--- config.mk ---
export PLATFORM = ihp-sg13g2
export DESIGN_NAME = strip_frame_scheduler
export DESIGN_NICKNAME = d
export VERILOG_FILES = /design/src/rtl/strip_frame_scheduler.sv
export SDC_FILE = /design/constraint.sdc
export NUM_CORES = 1
export LEC_CHECK = 0
export BUFFER_PORTS_ARGS = -buffer_cell sg13g2_buf_2
export CAP_MARGIN = 5
export CORE_ASPECT_RATIO = 0.6
export CORE_MARGIN = 35
export CORE_UTILIZATION = 48
export DETAILED_ROUTE_END_ITERATION = 8
export GPL_ROUTABILITY_DRIVEN = 0
export PLACE_DENSITY = 0.85
export SYNTH_ARGS = -nofsm -noshare
export SYNTH_HDL_FRONTEND = slang
export SYNTH_SLANG_ARGS = --single-unit
--- constraint.sdc ---
create_clock -name clk -period 1.5 [get_ports clk]
set_input_delay 0.3 -clock clk [delete_from_list [all_inputs] [get_ports clk]]
set_output_delay 0.3 -clock clk [all_outputs]
set_load 0.01 [all_outputs]
--- src/rtl/strip_frame_scheduler.sv ---
// Round-robin arbiter for the shared BRAM read port, with a double-buffered frame bank.
// Banks swap only at a common frame boundary, and all strips then restart together on frame_go.
module strip_frame_scheduler #(
    parameter int NUM_REQ      = 4,
    parameter int LOCAL_AW     = 10,
    parameter int ADDR_WIDTH   = 13,
    parameter int DATA_WIDTH   = 8,
    parameter int READ_LATENCY = 2
) (
    input  logic                         clk,
    input  logic                         rst,
    input  logic [NUM_REQ-1:0]           req_valid,
    input  logic [NUM_REQ*LOCAL_AW-1:0]  req_addr,
    output logic [NUM_REQ-1:0]           req_ready,
    output logic [NUM_REQ-1:0]           rsp_valid,
    output logic [DATA_WIDTH-1:0]        rsp_data,
    output logic [ADDR_WIDTH-1:0]        mem_addr,
    input  logic [DATA_WIDTH-1:0]        mem_dout,
    input  logic [NUM_REQ-1:0]           frame_done,
    output logic                         frame_go,
    input  logic                         swap_req,
    output logic                         swap_ack,
    output logic                         display_bank,
    output logic                         write_bank
);
    localparam int IDW    = $clog2(NUM_REQ);
    localparam int STAGES = 1 + READ_LATENCY;

    logic [IDW-1:0]                rr, cand, gnt_idx;
    logic                          gnt_any;
    logic [NUM_REQ-1:0]            grant, done_seen;
    logic [STAGES:1][NUM_REQ-1:0]  vld_pipe;
    logic [LOCAL_AW-1:0]           gnt_local;
    logic                          swap_pending, boundary, apply_swap;

    // First valid requester at or after rr; NUM_REQ is a power of two so the index wraps for free.
    always_comb begin
        gnt_any = 1'b0;
        gnt_idx = rr;
        cand    = '0;
        for (int k = 0; k < NUM_REQ; k++) begin
            cand = rr + IDW'(k);
            if (!gnt_any && req_valid[cand]) begin
                gnt_any = 1'b1;
                gnt_idx = cand;
            end
        end
        if (rst) gnt_any = 1'b0;
        grant = '0;
        if (gnt_any) grant[gnt_idx] = 1'b1;
    end

    assign gnt_local  = req_addr[gnt_idx*LOCAL_AW +: LOCAL_AW];
    assign req_ready  = grant;
    assign rsp_valid  = vld_pipe[STAGES];
    assign rsp_data   = mem_dout;
    assign write_bank = ~display_bank;
    assign boundary   = &done_seen;
    assign apply_swap = boundary & swap_pending;

    always_ff @(posedge clk) begin
        if (rst) begin
            rr           <= '0;
            mem_addr     <= '0;
            vld_pipe     <= '0;
            display_bank <= 1'b0;
            swap_pending <= 1'b0;
            swap_ack     <= 1'b0;
            frame_go     <= 1'b0;
            done_seen    <= '1;
        end else begin
            if (gnt_any) begin
                rr       <= gnt_idx + 1'b1;
                mem_addr <= {display_bank, gnt_idx, gnt_local};
            end
            // The id travels alongside the BRAM read so the strobe lines up with mem_dout.
            vld_pipe     <= {vld_pipe[STAGES-1:1], grant};
            frame_go     <= boundary;
            swap_ack     <= apply_swap;
            if (apply_swap) display_bank <= ~display_bank;
            // A new request arriving on the boundary survives the clear.
            swap_pending <= swap_req | (swap_pending & ~boundary);
            done_seen    <= boundary ? '0 : (done_seen | frame_done);
        end
    end
endmodule

==> flow_metrics.py, run 1 <==
metrics = {
    "synthesis": {
        "synth-seq-cells": 35,
        "yosys.cell_count.top_type": "dfrbpq_1",
        "synth-xor-area-share": 0.00890,
        "yosys.area.top_type_share": 0.526,
        "synthMuxAreaShare": 0.111,
        "synth_warnings": 1,
        "synth_common_cells": "35 x dfrbpq_1, 24 x nand2_1, 20 x mux2_1",
        "yosysUniqueCellTypes": 27,
        "synth_seq_area_share": 0.526,
        "syn_area_um2": 3260,
        "synth_compound_area_frac": 0.0733,
        "ys.flop_type": "dfrbpq_1",
        "synth_comb_area_leader": "simple AND/OR/NAND/NOR gates",
        "synthTopCellsByArea": "dfrbpq_1 53%, mux2_1 11%, nand2_1 5.3%, nor2b_1 4.2%, buf_1 3.6%",
        "yosysTopAreaCell": "dfrbpq_1",
        "synthSimpleGateAreaFrac": 0.195,
        "synthCells": 181,
        "avgSynthCellArea_um2": 18.0,
    },
    "sta": {
        "hold_violations": 0,
        "slew-limit-headroom": 0.932,
        "finalSetupViolCount": 0,
        "report.final.slew_viol_count": 0,
        "fanout_violations": 0,
        "fin_crit_sh": 0.958,
        "fin_crit_ns": 1.44,
        "clock_skew_ns": 0.00366,
        "rsz0062_at_grt": "yes",
        "worst_pin_slew_ns": 0.169,
        "max_freq_ghz": 0.696,
    },
    "pwr": {
        "p_switching_uw": 540,
        "power.density_nw_per_um2": 597,
        "swShare": 0.213,
        "total_power_uw": 2530,
        "power.leakage_uw": 0.158,
        "p_clk_frac": 0.175,
        "pwr-share-comb": 0.221,
        "irDropWorstVdd_mv": 6.75,
        "p_int_uw": 1990,
        "seq_power_share": 0.604,
    },
    "worst_setup_path": {
        "worstPathArrival_ns": 1.14,
        "critPathKind": "reg -> out",
        "cp_max_fo": 7,
        "end_kind": "output port",
        "worstSetupStartpointType": "register",
        "r2r_slack_ns": 0.26,
        "cp.required_ns": 1.20,
    },
    "clock_network": {
        "clk_latency_ns": 0.22,
        "cts_tree": "built",
        "clockBufferDepth": 2,
        "clkTransAtPathRegs_ns": 0.04,
        "cts_buffers": 9,
        "htree_levels": 3,
        "ctsHoldBuffers": 0,
        "root_buffer": "buf_4",
        "clock-sinks": 35,
    },
    "drt": {
        "vias": 1423,
        "wl_um": 7660,
        "vias_per_cell": 4.74,
        "wire_per_inst_um": 25.5,
        "ant_nets": 0,
        "first_pass_iters": 4,
        "dr.first_iter.drc_count": 112,
        "route.detailed.drc": 0,
    },
    "global_route": {
        "antenna_found_initial": 0,
        "grt_max_degree": 9,
        "grt_pass1_vias": 1534,
        "grt_pass1_wl_um": 10700,
        "grt_use_total": 0.0430,
        "grt_remaining_overflow": 0,
    },
    "run_status": {
        "status": "finished, final reports clean",
    },
    "final_layout": {
        "fin_area_um2": 4250,
        "area_growth_pct": 30.2,
        "antenna_cells": 0,
        "drive_above_1_share": 0.320,
        "nNetsFinal": 356,
        "final_util": 0.662,
    },
    "die": {
        "die-area_um2": 23600,
        "start_util": 0.508,
        "num_rows": 16,
        "n_tap_cell": 0,
        "die_h_um": 134,
        "die_w_um": 176,
        "ios": 92,
        "core_um2": 6420,
    },
    "run": {
        "cap_violations": 0,
    },
    "placed_design": {
        "numPortBuffers": 75,
        "dp_hpwl_um": 6460,
        "placed_cell_area_um2": 4060,
    },
    "hold_path": {
        "min_path_type": "in -> reg",
    },
}
-- area by class of cell --
cell class	count	area [um2]
repair buffers	94	827
flip-flops and latches	35	1720
multi-input cells	119	1270
tie cells	35	254
inverters	3	18.1
clock inverters	5	27.2
clock buffers	9	131
fillers	333	2170
-- layout by cell type (no fill, tap or decap) --
| cell type | instances |
|---|---|
| nor3_1 | 3 |
| xnor2_1 | 2 |
| or2_1 | 1 |
| nor2_1 | 10 |
| dfrbpq_2 | 1 |
| buf_4 | 9 |
| nand2_1 | 24 |
| mux2_1 | 20 |
| o21ai_1 | 9 |
| inv_2 | 1 |
| nor2_2 | 1 |
| or4_1 | 1 |
| buf_1 | 14 |
| nand4_1 | 2 |
| buf_2 | 80 |
| nand2b_1 | 6 |
| nor2b_1 | 14 |
| a22oi_1 | 10 |
| a21o_1 | 1 |
| nand3b_1 | 2 |
| and2_1 | 5 |
| and2_2 | 1 |
| nor4_2 | 1 |
| a21oi_1 | 4 |
| dfrbpq_1 | 34 |
| nor2b_2 | 2 |
| inv_1 | 7 |
| tiehi | 35 |
-- power groups by stage --
| stage | registers (uW) | clock network (uW) | logic [uW] |
|---|---|---|---|
| floorplan | 1550 | 0 | 377 |
| detailed placement | 1540 | 0 | 551 |
| finish | 1530 | 443 | 560 |
| global route | 1540 | 502 | 613 |
| CTS | 1530 | 462 | 558 |
| global placement | 1540 | 0 | 547 |
-- flip-flops by register name, indices dropped and copies added (netlist names) --
signal / cells
display_bank: 1
frame_go: 1
rsp_valid: 4
rr: 2
done_seen: 4
swap_ack: 1
vld_pipe: 8
swap_pending: 1
mem_addr: 13
-- worst max-delay path, stage by stage, from the launching register on --
cell	delay [ns]
dfrbpq_2	0.22
or2_1	0.11
o21ai_1	0.09
o21ai_1	0.10
buf_1	0.09
nor2b_2	0.07
nor2b_2	0.13
buf_2	0.10
-- cells by family (layout without fill, tap and decap cells) --
logic type | count (synthesis) | in the layout
AOI/OAI and AO/OA | 24 | 24
muxes | 20 | 20
xor gates and xnor gates | 2 | 2
other | 1 | 35
and+or+nand+nor | 73 | 73
DFF | 35 | 35
buffers and inverters | 26 | 111
-- metrics by stage --
stage                     std cells  hold WS [ns]  setup TNS [ns]  worst slack (ns)
after CTS                       299         0.233               0            0.0131
after global placement          284         0.248               0             0.103
after global routing            300         0.222         -0.0287           -0.0250
after detailed placement        284         0.248               0            0.0523
after floorplan                 215         0.246               0             0.188
final                           300         0.242               0            0.0625
-- per-layer routing --
layer | GRT usage | up-vias | wire, um | part of all wire
Metal5 | 0 | - | 0 | 0
Metal4 | 0 | 0 | 70 | 0.0091
Metal3 | 0.0767 | 12 | 3640 | 0.48
Metal2 | 0.0975 | 592 | 3950 | 0.52
Metal1 | - | 819 | - | -
-- what timing repair did --
item / CTS / global route
setup endpoints to repair: 1 / 4
pin swaps: 1 / 2
setup buffers: 1 / 1
resized for setup: 0 / 4
gates cloned: 0 / 0
hold endpoints to repair: 0 / 0
-- final timing paths --
check,from,end,cells after the start
setup reg to reg,rr[1]$_SDFFE_PP0P_,mem_addr[9]$_SDFFE_PP0P_,8
hold reg to reg,vld_pipe[1]$_SDFF_PP0_,vld_pipe[5]$_SDFF_PP0_,1
hold / removal,rst,mem_addr[10]$_SDFFE_PP0P_,2
setup / recovery,rr[1]$_SDFFE_PP0P_,req_ready[1],7
Note: power is estimated with default switching activity, not from simulation.
==> run 2: changes to the inputs <==
==> constraint.sdc (replaced) <==
create_clock -name clk -period 1.6 [get_ports clk]
set_input_delay 0.32 -clock clk [delete_from_list [all_inputs] [get_ports clk]]
set_output_delay 0.32 -clock clk [all_outputs]
set_load 0.01 [all_outputs]
==> run 2 against run 1 <==
Effect of this change:
- global-route usage barely moved
- clock skew about the same
- sequential share of layout area up 0.26 points
- critical path type unchanged
- non-clock buffer count fell by 2
- critical path depth is 1 lower
- largest cell class unchanged
- cell area down 0.64%
- total power decreased by 6.8%
- worst hold slack gained 0.011 ns
- utilization fell by 0.42 points
- clock power shrank 7.0%
- largest power group unchanged
==> flow_metrics.py, run 2 (synthesis results as in run 1) <==
metrics = {
    "drt": {
        "wire_per_inst_um": 25.2,
        "first_pass_iters": 4,
        "dr.first_iter.drc_count": 111,
        "vias": 1411,
        "vias_per_cell": 4.73,
        "route.detailed.drc": 0,
        "wl_um": 7520,
        "ant_nets": 0,
    },
    "final_layout": {
        "fillers": 326,
        "fin_area_um2": 4220,
        "final_common_cell": "buf_2",
        "antenna_cells": 0,
        "top_register": "mem_addr",
        "largestRegisters": "mem_addr x13, vld_pipe x8",
        "finalNonFillerCells": 298,
        "nNetsFinal": 354,
        "layout_common_cells": "77 x buf_2, 35 x tiehi, 34 x dfrbpq_1",
        "area_growth_pct": 29.4,
        "largest_reg_flops": 13,
        "drive_above_1_share": 0.302,
    },
    "sta": {
        "fin_crit_ns": 1.45,
        "rsz0062_at_grt": "no",
        "worst_pin_slew_ns": 0.175,
        "hold_violations": 0,
        "finalSetupViolCount": 0,
        "fanout_violations": 0,
        "setup-tns-final_ns": 0,
        "setup_ws_ns": 0.146,
        "max_freq_ghz": 0.688,
        "whs_ns": 0.253,
        "clock_skew_ns": 0.00319,
        "report.final.slew_viol_count": 0,
        "fin_crit_sh": 0.909,
        "slew-limit-headroom": 0.930,
    },
    "global_route": {
        "grt_pass1_wl_um": 11000,
        "grt_remaining_overflow": 0,
        "grt_pass1_vias": 1566,
        "grt_max_degree": 9,
        "grt_use_total": 0.0435,
        "antenna_found_initial": 0,
    },
    "hold_path": {
        "whs_endpoint": "mem_addr[10]$_SDFFE_PP0P_",
        "hp-start": "rst",
        "min_path_type": "in -> reg",
        "hold_depth": 2,
    },
    "clock_network": {
        "clockBufferDepth": 2,
        "ctsResizeCount": 0,
        "clkTransAtPathRegs_ns": 0.04,
        "htree_levels": 3,
        "cts_buffers": 9,
        "root_buffer": "buf_4",
        "cts_tree": "built",
        "clk_latency_ns": 0.22,
        "cts_setup_buffers": 0,
        "ctsHoldBuffers": 0,
        "clock-sinks": 35,
    },
    "worst_setup_path": {
        "r2r_end": "mem_addr[4]$_SDFFE_PP0P_",
        "worstPathArrival_ns": 1.13,
        "end_kind": "output port",
        "r2r-start": "rr[1]$_SDFFE_PP0P_",
        "worstSetupStartpointType": "register",
        "r2r_slack_ns": 0.34,
        "cp_max_fo": 7,
        "reg2regPathDepth": 8,
        "cp_slowest_cell": "dfrbpq_2",
        "cp.required_ns": 1.28,
        "cp_num_buf_inv": 1,
        "crit_top_cell": "o21ai_1",
        "critPathKind": "reg -> out",
        "crit_family": "simple AND/OR/NAND/NOR gates",
        "max_stage_delay_ns": 0.23,
        "cp_cell_sequence": "or2_1 > o21ai_1 > o21ai_1 > and2_1 > nor2b_1 > buf_2",
    },
    "placed_design": {
        "placedCellCount": 284,
        "numPortBuffers": 75,
        "dp_hpwl_um": 6520,
        "pre_cts_slack_ns": 0.0966,
        "placed_cell_area_um2": 4060,
    },
    "die": {
        "ios": 92,
        "die_h_um": 134,
        "n_tap_cell": 0,
        "start_util": 0.508,
        "core_um2": 6420,
        "die_w_um": 176,
        "die-area_um2": 23600,
        "num_rows": 16,
    },
    "run_status": {
        "status": "finished, final reports clean",
    },
    "pwr": {
        "power.leakage_uw": 0.161,
        "irDropWorstVdd_mv": 4.40,
        "power.density_nw_per_um2": 560,
    },
    "run": {
        "cap_violations": 0,
    },
}
## run 2: worst register-to-register path, stage by stage (launching register included)
cell and delay, ns:
dfrbpq_2 0.23, nor2b_1 0.05, o21ai_1 0.09, nand4_1 0.18
buf_2 0.15, buf_1 0.15, mux2_1 0.15, a22oi_1 0.08
nand2_1 0.05
## run 2: layout make-up
class	instances	area [um2]	share of cell area
Timing Repair Buffer	92	807	0.191
Clock buffer	9	131	0.0310
Sequential cell	35	1720	0.407
Clock inverter	5	27.2	0.00645
Inverter	3	16.3	0.00387
Multi-Input combinational cell	119	1270	0.300
Tie cell	35	254	0.0602
## run 2: power by group
group          total, uW  internal [uW]  switching, uW
clock network        412            215            197
logic                514            262            253
registers           1440           1380           51.9
## run 2: worst max-delay path by stage
stage / slack, ns / to / cells past startpoint / start
global placement: 0.15 / mem_addr[2]$_SDFFE_PP0P_ / 9 / req_valid[0]
floorplan: 0.25 / req_ready[3] / 6 / req_valid[0]
CTS: 0.06 / req_ready[3] / 6 / rr[1]$_SDFFE_PP0P_
detailed placement: 0.1 / mem_addr[4]$_SDFFE_PP0P_ / 9 / req_valid[0]
global route: 0.01 / req_ready[3] / 6 / rr[1]$_SDFFE_PP0P_
finish: 0.15 / req_ready[3] / 6 / rr[1]$_SDFFE_PP0P_
## run 2: through the flow
step / util / power [uW]
5_1_grt: 0.658 / 2480
2_1_floorplan: - / 1810
3_3_place_gp: 0.633 / 1950
3_5_place_dp: 0.633 / 1970
4_1_cts: 0.657 / 2390
6_report: 0.658 / 2360
## run 2: per-layer routing
metal   up-vias  wire, um  global-route usage
Metal1      816         -                   -
Metal2      593      3850              0.0970
Metal3        2      3670              0.0786
Metal4        0         6                   0
Metal5        -         0                   0
==> run 3: changes to the inputs <==
--- a/config.mk
+++ b/config.mk
@@ -5,14 +5,17 @@
 export SDC_FILE = /design/constraint.sdc
 export NUM_CORES = 1
 export LEC_CHECK = 0
-export BUFFER_PORTS_ARGS = -buffer_cell sg13g2_buf_2
 export CAP_MARGIN = 5
+export CELL_PAD_IN_SITES_DETAIL_PLACEMENT = 0
+export CELL_PAD_IN_SITES_GLOBAL_PLACEMENT = 1
 export CORE_ASPECT_RATIO = 0.6
 export CORE_MARGIN = 35
-export CORE_UTILIZATION = 48
+export CORE_UTILIZATION = 47
 export DETAILED_ROUTE_END_ITERATION = 8
+export DONT_BUFFER_PORTS = 1
 export GPL_ROUTABILITY_DRIVEN = 0
 export PLACE_DENSITY = 0.85
+export SETUP_SLACK_MARGIN = 0.05
 export SYNTH_ARGS = -nofsm -noshare
 export SYNTH_HDL_FRONTEND = slang
 export SYNTH_SLANG_ARGS = --single-unit
==> run 3 against run 2 <==
Effect of this change:
- sequential share of layout area is 8.0 points higher
- highest routed layer unchanged
- via count decreased by 12%
- clock power is essentially flat
- utilization is 11 points lower
- final cell count down 26%
- combinational power down 30%
==> flow_metrics.py, run 3 (synthesis results as in run 1) <==
metrics = {
    "final_layout": {
        "layout_common_cells": "35 x tiehi, 34 x dfrbpq_1, 24 x nand2_1",
        "fillers": 362,
        "antenna_cells": 0,
        "nNetsFinal": 276,
        "area_growth_pct": 8.01,
        "top_register": "mem_addr",
        "largestRegisters": "mem_addr x13, vld_pipe x8",
        "largest_reg_flops": 13,
        "final_common_cell": "tiehi",
        "finalNonFillerCells": 220,
        "drive_above_1_share": 0.0727,
    },
    "global_route": {
        "grt_pass1_wl_um": 10200,
        "grt_pass1_vias": 1292,
        "grt_remaining_overflow": 0,
        "antenna_found_initial": 0,
        "grt_max_degree": 24,
        "grt_use_total": 0.0409,
    },
    "worst_setup_path": {
        "worstSetupStartpointType": "register",
        "cp.required_ns": 1.28,
        "r2r_end": "mem_addr[2]$_SDFFE_PP0P_",
        "end_kind": "output port",
        "worstPathArrival_ns": 1.09,
        "r2r_slack_ns": 0.27,
        "critPathKind": "reg -> out",
        "reg2regPathDepth": 8,
        "r2r-start": "rr[1]$_SDFFE_PP0P_",
        "cp_max_fo": 7,
    },
    "die": {
        "die_h_um": 135,
        "ios": 92,
        "die-area_um2": 23900,
        "core_um2": 6470,
        "die_w_um": 178,
        "num_rows": 16,
        "start_util": 0.504,
        "n_tap_cell": 0,
    },
    "placed_design": {
        "dp_hpwl_um": 6140,
        "placedCellCount": 203,
        "numPortBuffers": 0,
    },
    "drt": {
        "dr.first_iter.drc_count": 65,
        "vias": 1236,
        "ant_nets": 0,
        "vias_per_cell": 5.62,
        "wire_per_inst_um": 32.9,
        "route.detailed.drc": 0,
        "wl_um": 7250,
        "first_pass_iters": 4,
    },
    "hold_path": {
        "whs_endpoint": "mem_addr[10]$_SDFFE_PP0P_",
        "hp-start": "rst",
        "hold_depth": 1,
        "min_path_type": "in -> reg",
    },
    "clock_network": {
        "ctsHoldBuffers": 0,
        "htree_levels": 3,
        "clkTransAtPathRegs_ns": 0.04,
        "cts_tree": "built",
        "cts_buffers": 9,
        "clockBufferDepth": 2,
        "clk_latency_ns": 0.22,
        "clock-sinks": 35,
        "root_buffer": "buf_4",
    },
    "run": {
        "cap_violations": 0,
    },
    "sta": {
        "fin_crit_ns": 1.41,
        "fanout_violations": 0,
        "finalSetupViolCount": 0,
        "hold_violations": 0,
        "clock_skew_ns": 0.00435,
        "max_freq_ghz": 0.707,
        "slew-limit-headroom": 0.846,
        "rsz0062_at_grt": "no",
        "fin_crit_sh": 0.884,
        "whs_ns": 0.152,
        "worst_pin_slew_ns": 0.386,
        "report.final.slew_viol_count": 0,
        "setup-tns-final_ns": 0,
    },
    "pwr": {
        "power.leakage_uw": 0.199,
        "power.density_nw_per_um2": 637,
        "irDropWorstVdd_mv": 4.64,
    },
    "run_status": {
        "status": "finished, final reports clean",
    },
}
-- run 3: cell types whose count changed in the layout (fill, tap and decap cells not counted) --
cell / delta
and2_2: +1
buf_1: -1
nor2b_2: +2
buf_2: -77
nor2b_1: -2
and2_1: -1
-- run 3: how the worst max path moves through the flow --
stage | start | to | cells past startpoint
after CTS | rr[1]$_SDFFE_PP0P_ | req_ready[3] | 5
after detailed placement | req_valid[0] | mem_addr[8]$_SDFFE_PP0P_ | 8
after global placement | req_valid[0] | mem_addr[4]$_SDFFE_PP0P_ | 8
after floorplan | req_valid[0] | req_ready[3] | 6
final | rr[1]$_SDFFE_PP0P_ | req_ready[3] | 5
after global routing | rr[1]$_SDFFE_PP0P_ | req_ready[3] | 5
-- run 3: through the flow --
step | total power [uW] | util | setup WS, ns | area [um2]
final | 2250 | 0.544 | 0.186 | 3520
after floorplan | 1810 | - | 0.248 | 3510
after global placement | 1820 | 0.515 | 0.234 | 3330
after detailed placement | 1840 | 0.515 | 0.148 | 3330
after global routing | 2360 | 0.544 | 0.0748 | 3520
after CTS | 2260 | 0.539 | 0.0530 | 3490
-- run 3: where the power goes --
part	switching [uW]	internal [uW]	total, uW
Combinational	184	176	360
Clock	198	215	413
Sequential	86.1	1390	1470
Total	468	1780	2250
-- run 3: cell type report --
cell class	instances	area, um2	area share
timing repair buffer	14	102	0.0289
sequential	35	1720	0.487
multi-input combinational	119	1280	0.362
tie	35	254	0.0721
clock buffer	9	131	0.0371
clock inverter	5	27.2	0.00773
inverter	3	16.3	0.00464
-- run 3: worst max-delay path, cell delays in order (launching register included) --
cell	delay, ns
dfrbpq_2	0.22
or2_1	0.09
o21ai_1	0.06
o21ai_1	0.17
and2_2	0.18
nor2b_2	0.15
-- run 3: repair_timing --
| item | in CTS | in global routing |
|---|---|---|
| pin swaps | 0 | 2 |
| hold endpoints to repair | 0 | 0 |
| gates resized for setup | 1 | 3 |
| setup endpoints to repair | 1 | 3 |
| setup buffers | 0 | 3 |
-- run 3: layer usage --
| layer | track usage | wire, um |
|---|---|---|
| Metal2 | 0.105 | 4090 |
| Metal3 | 0.0627 | 3050 |
| Metal5 | 0 | 0 |
| Metal4 | 0.00112 | 105 |
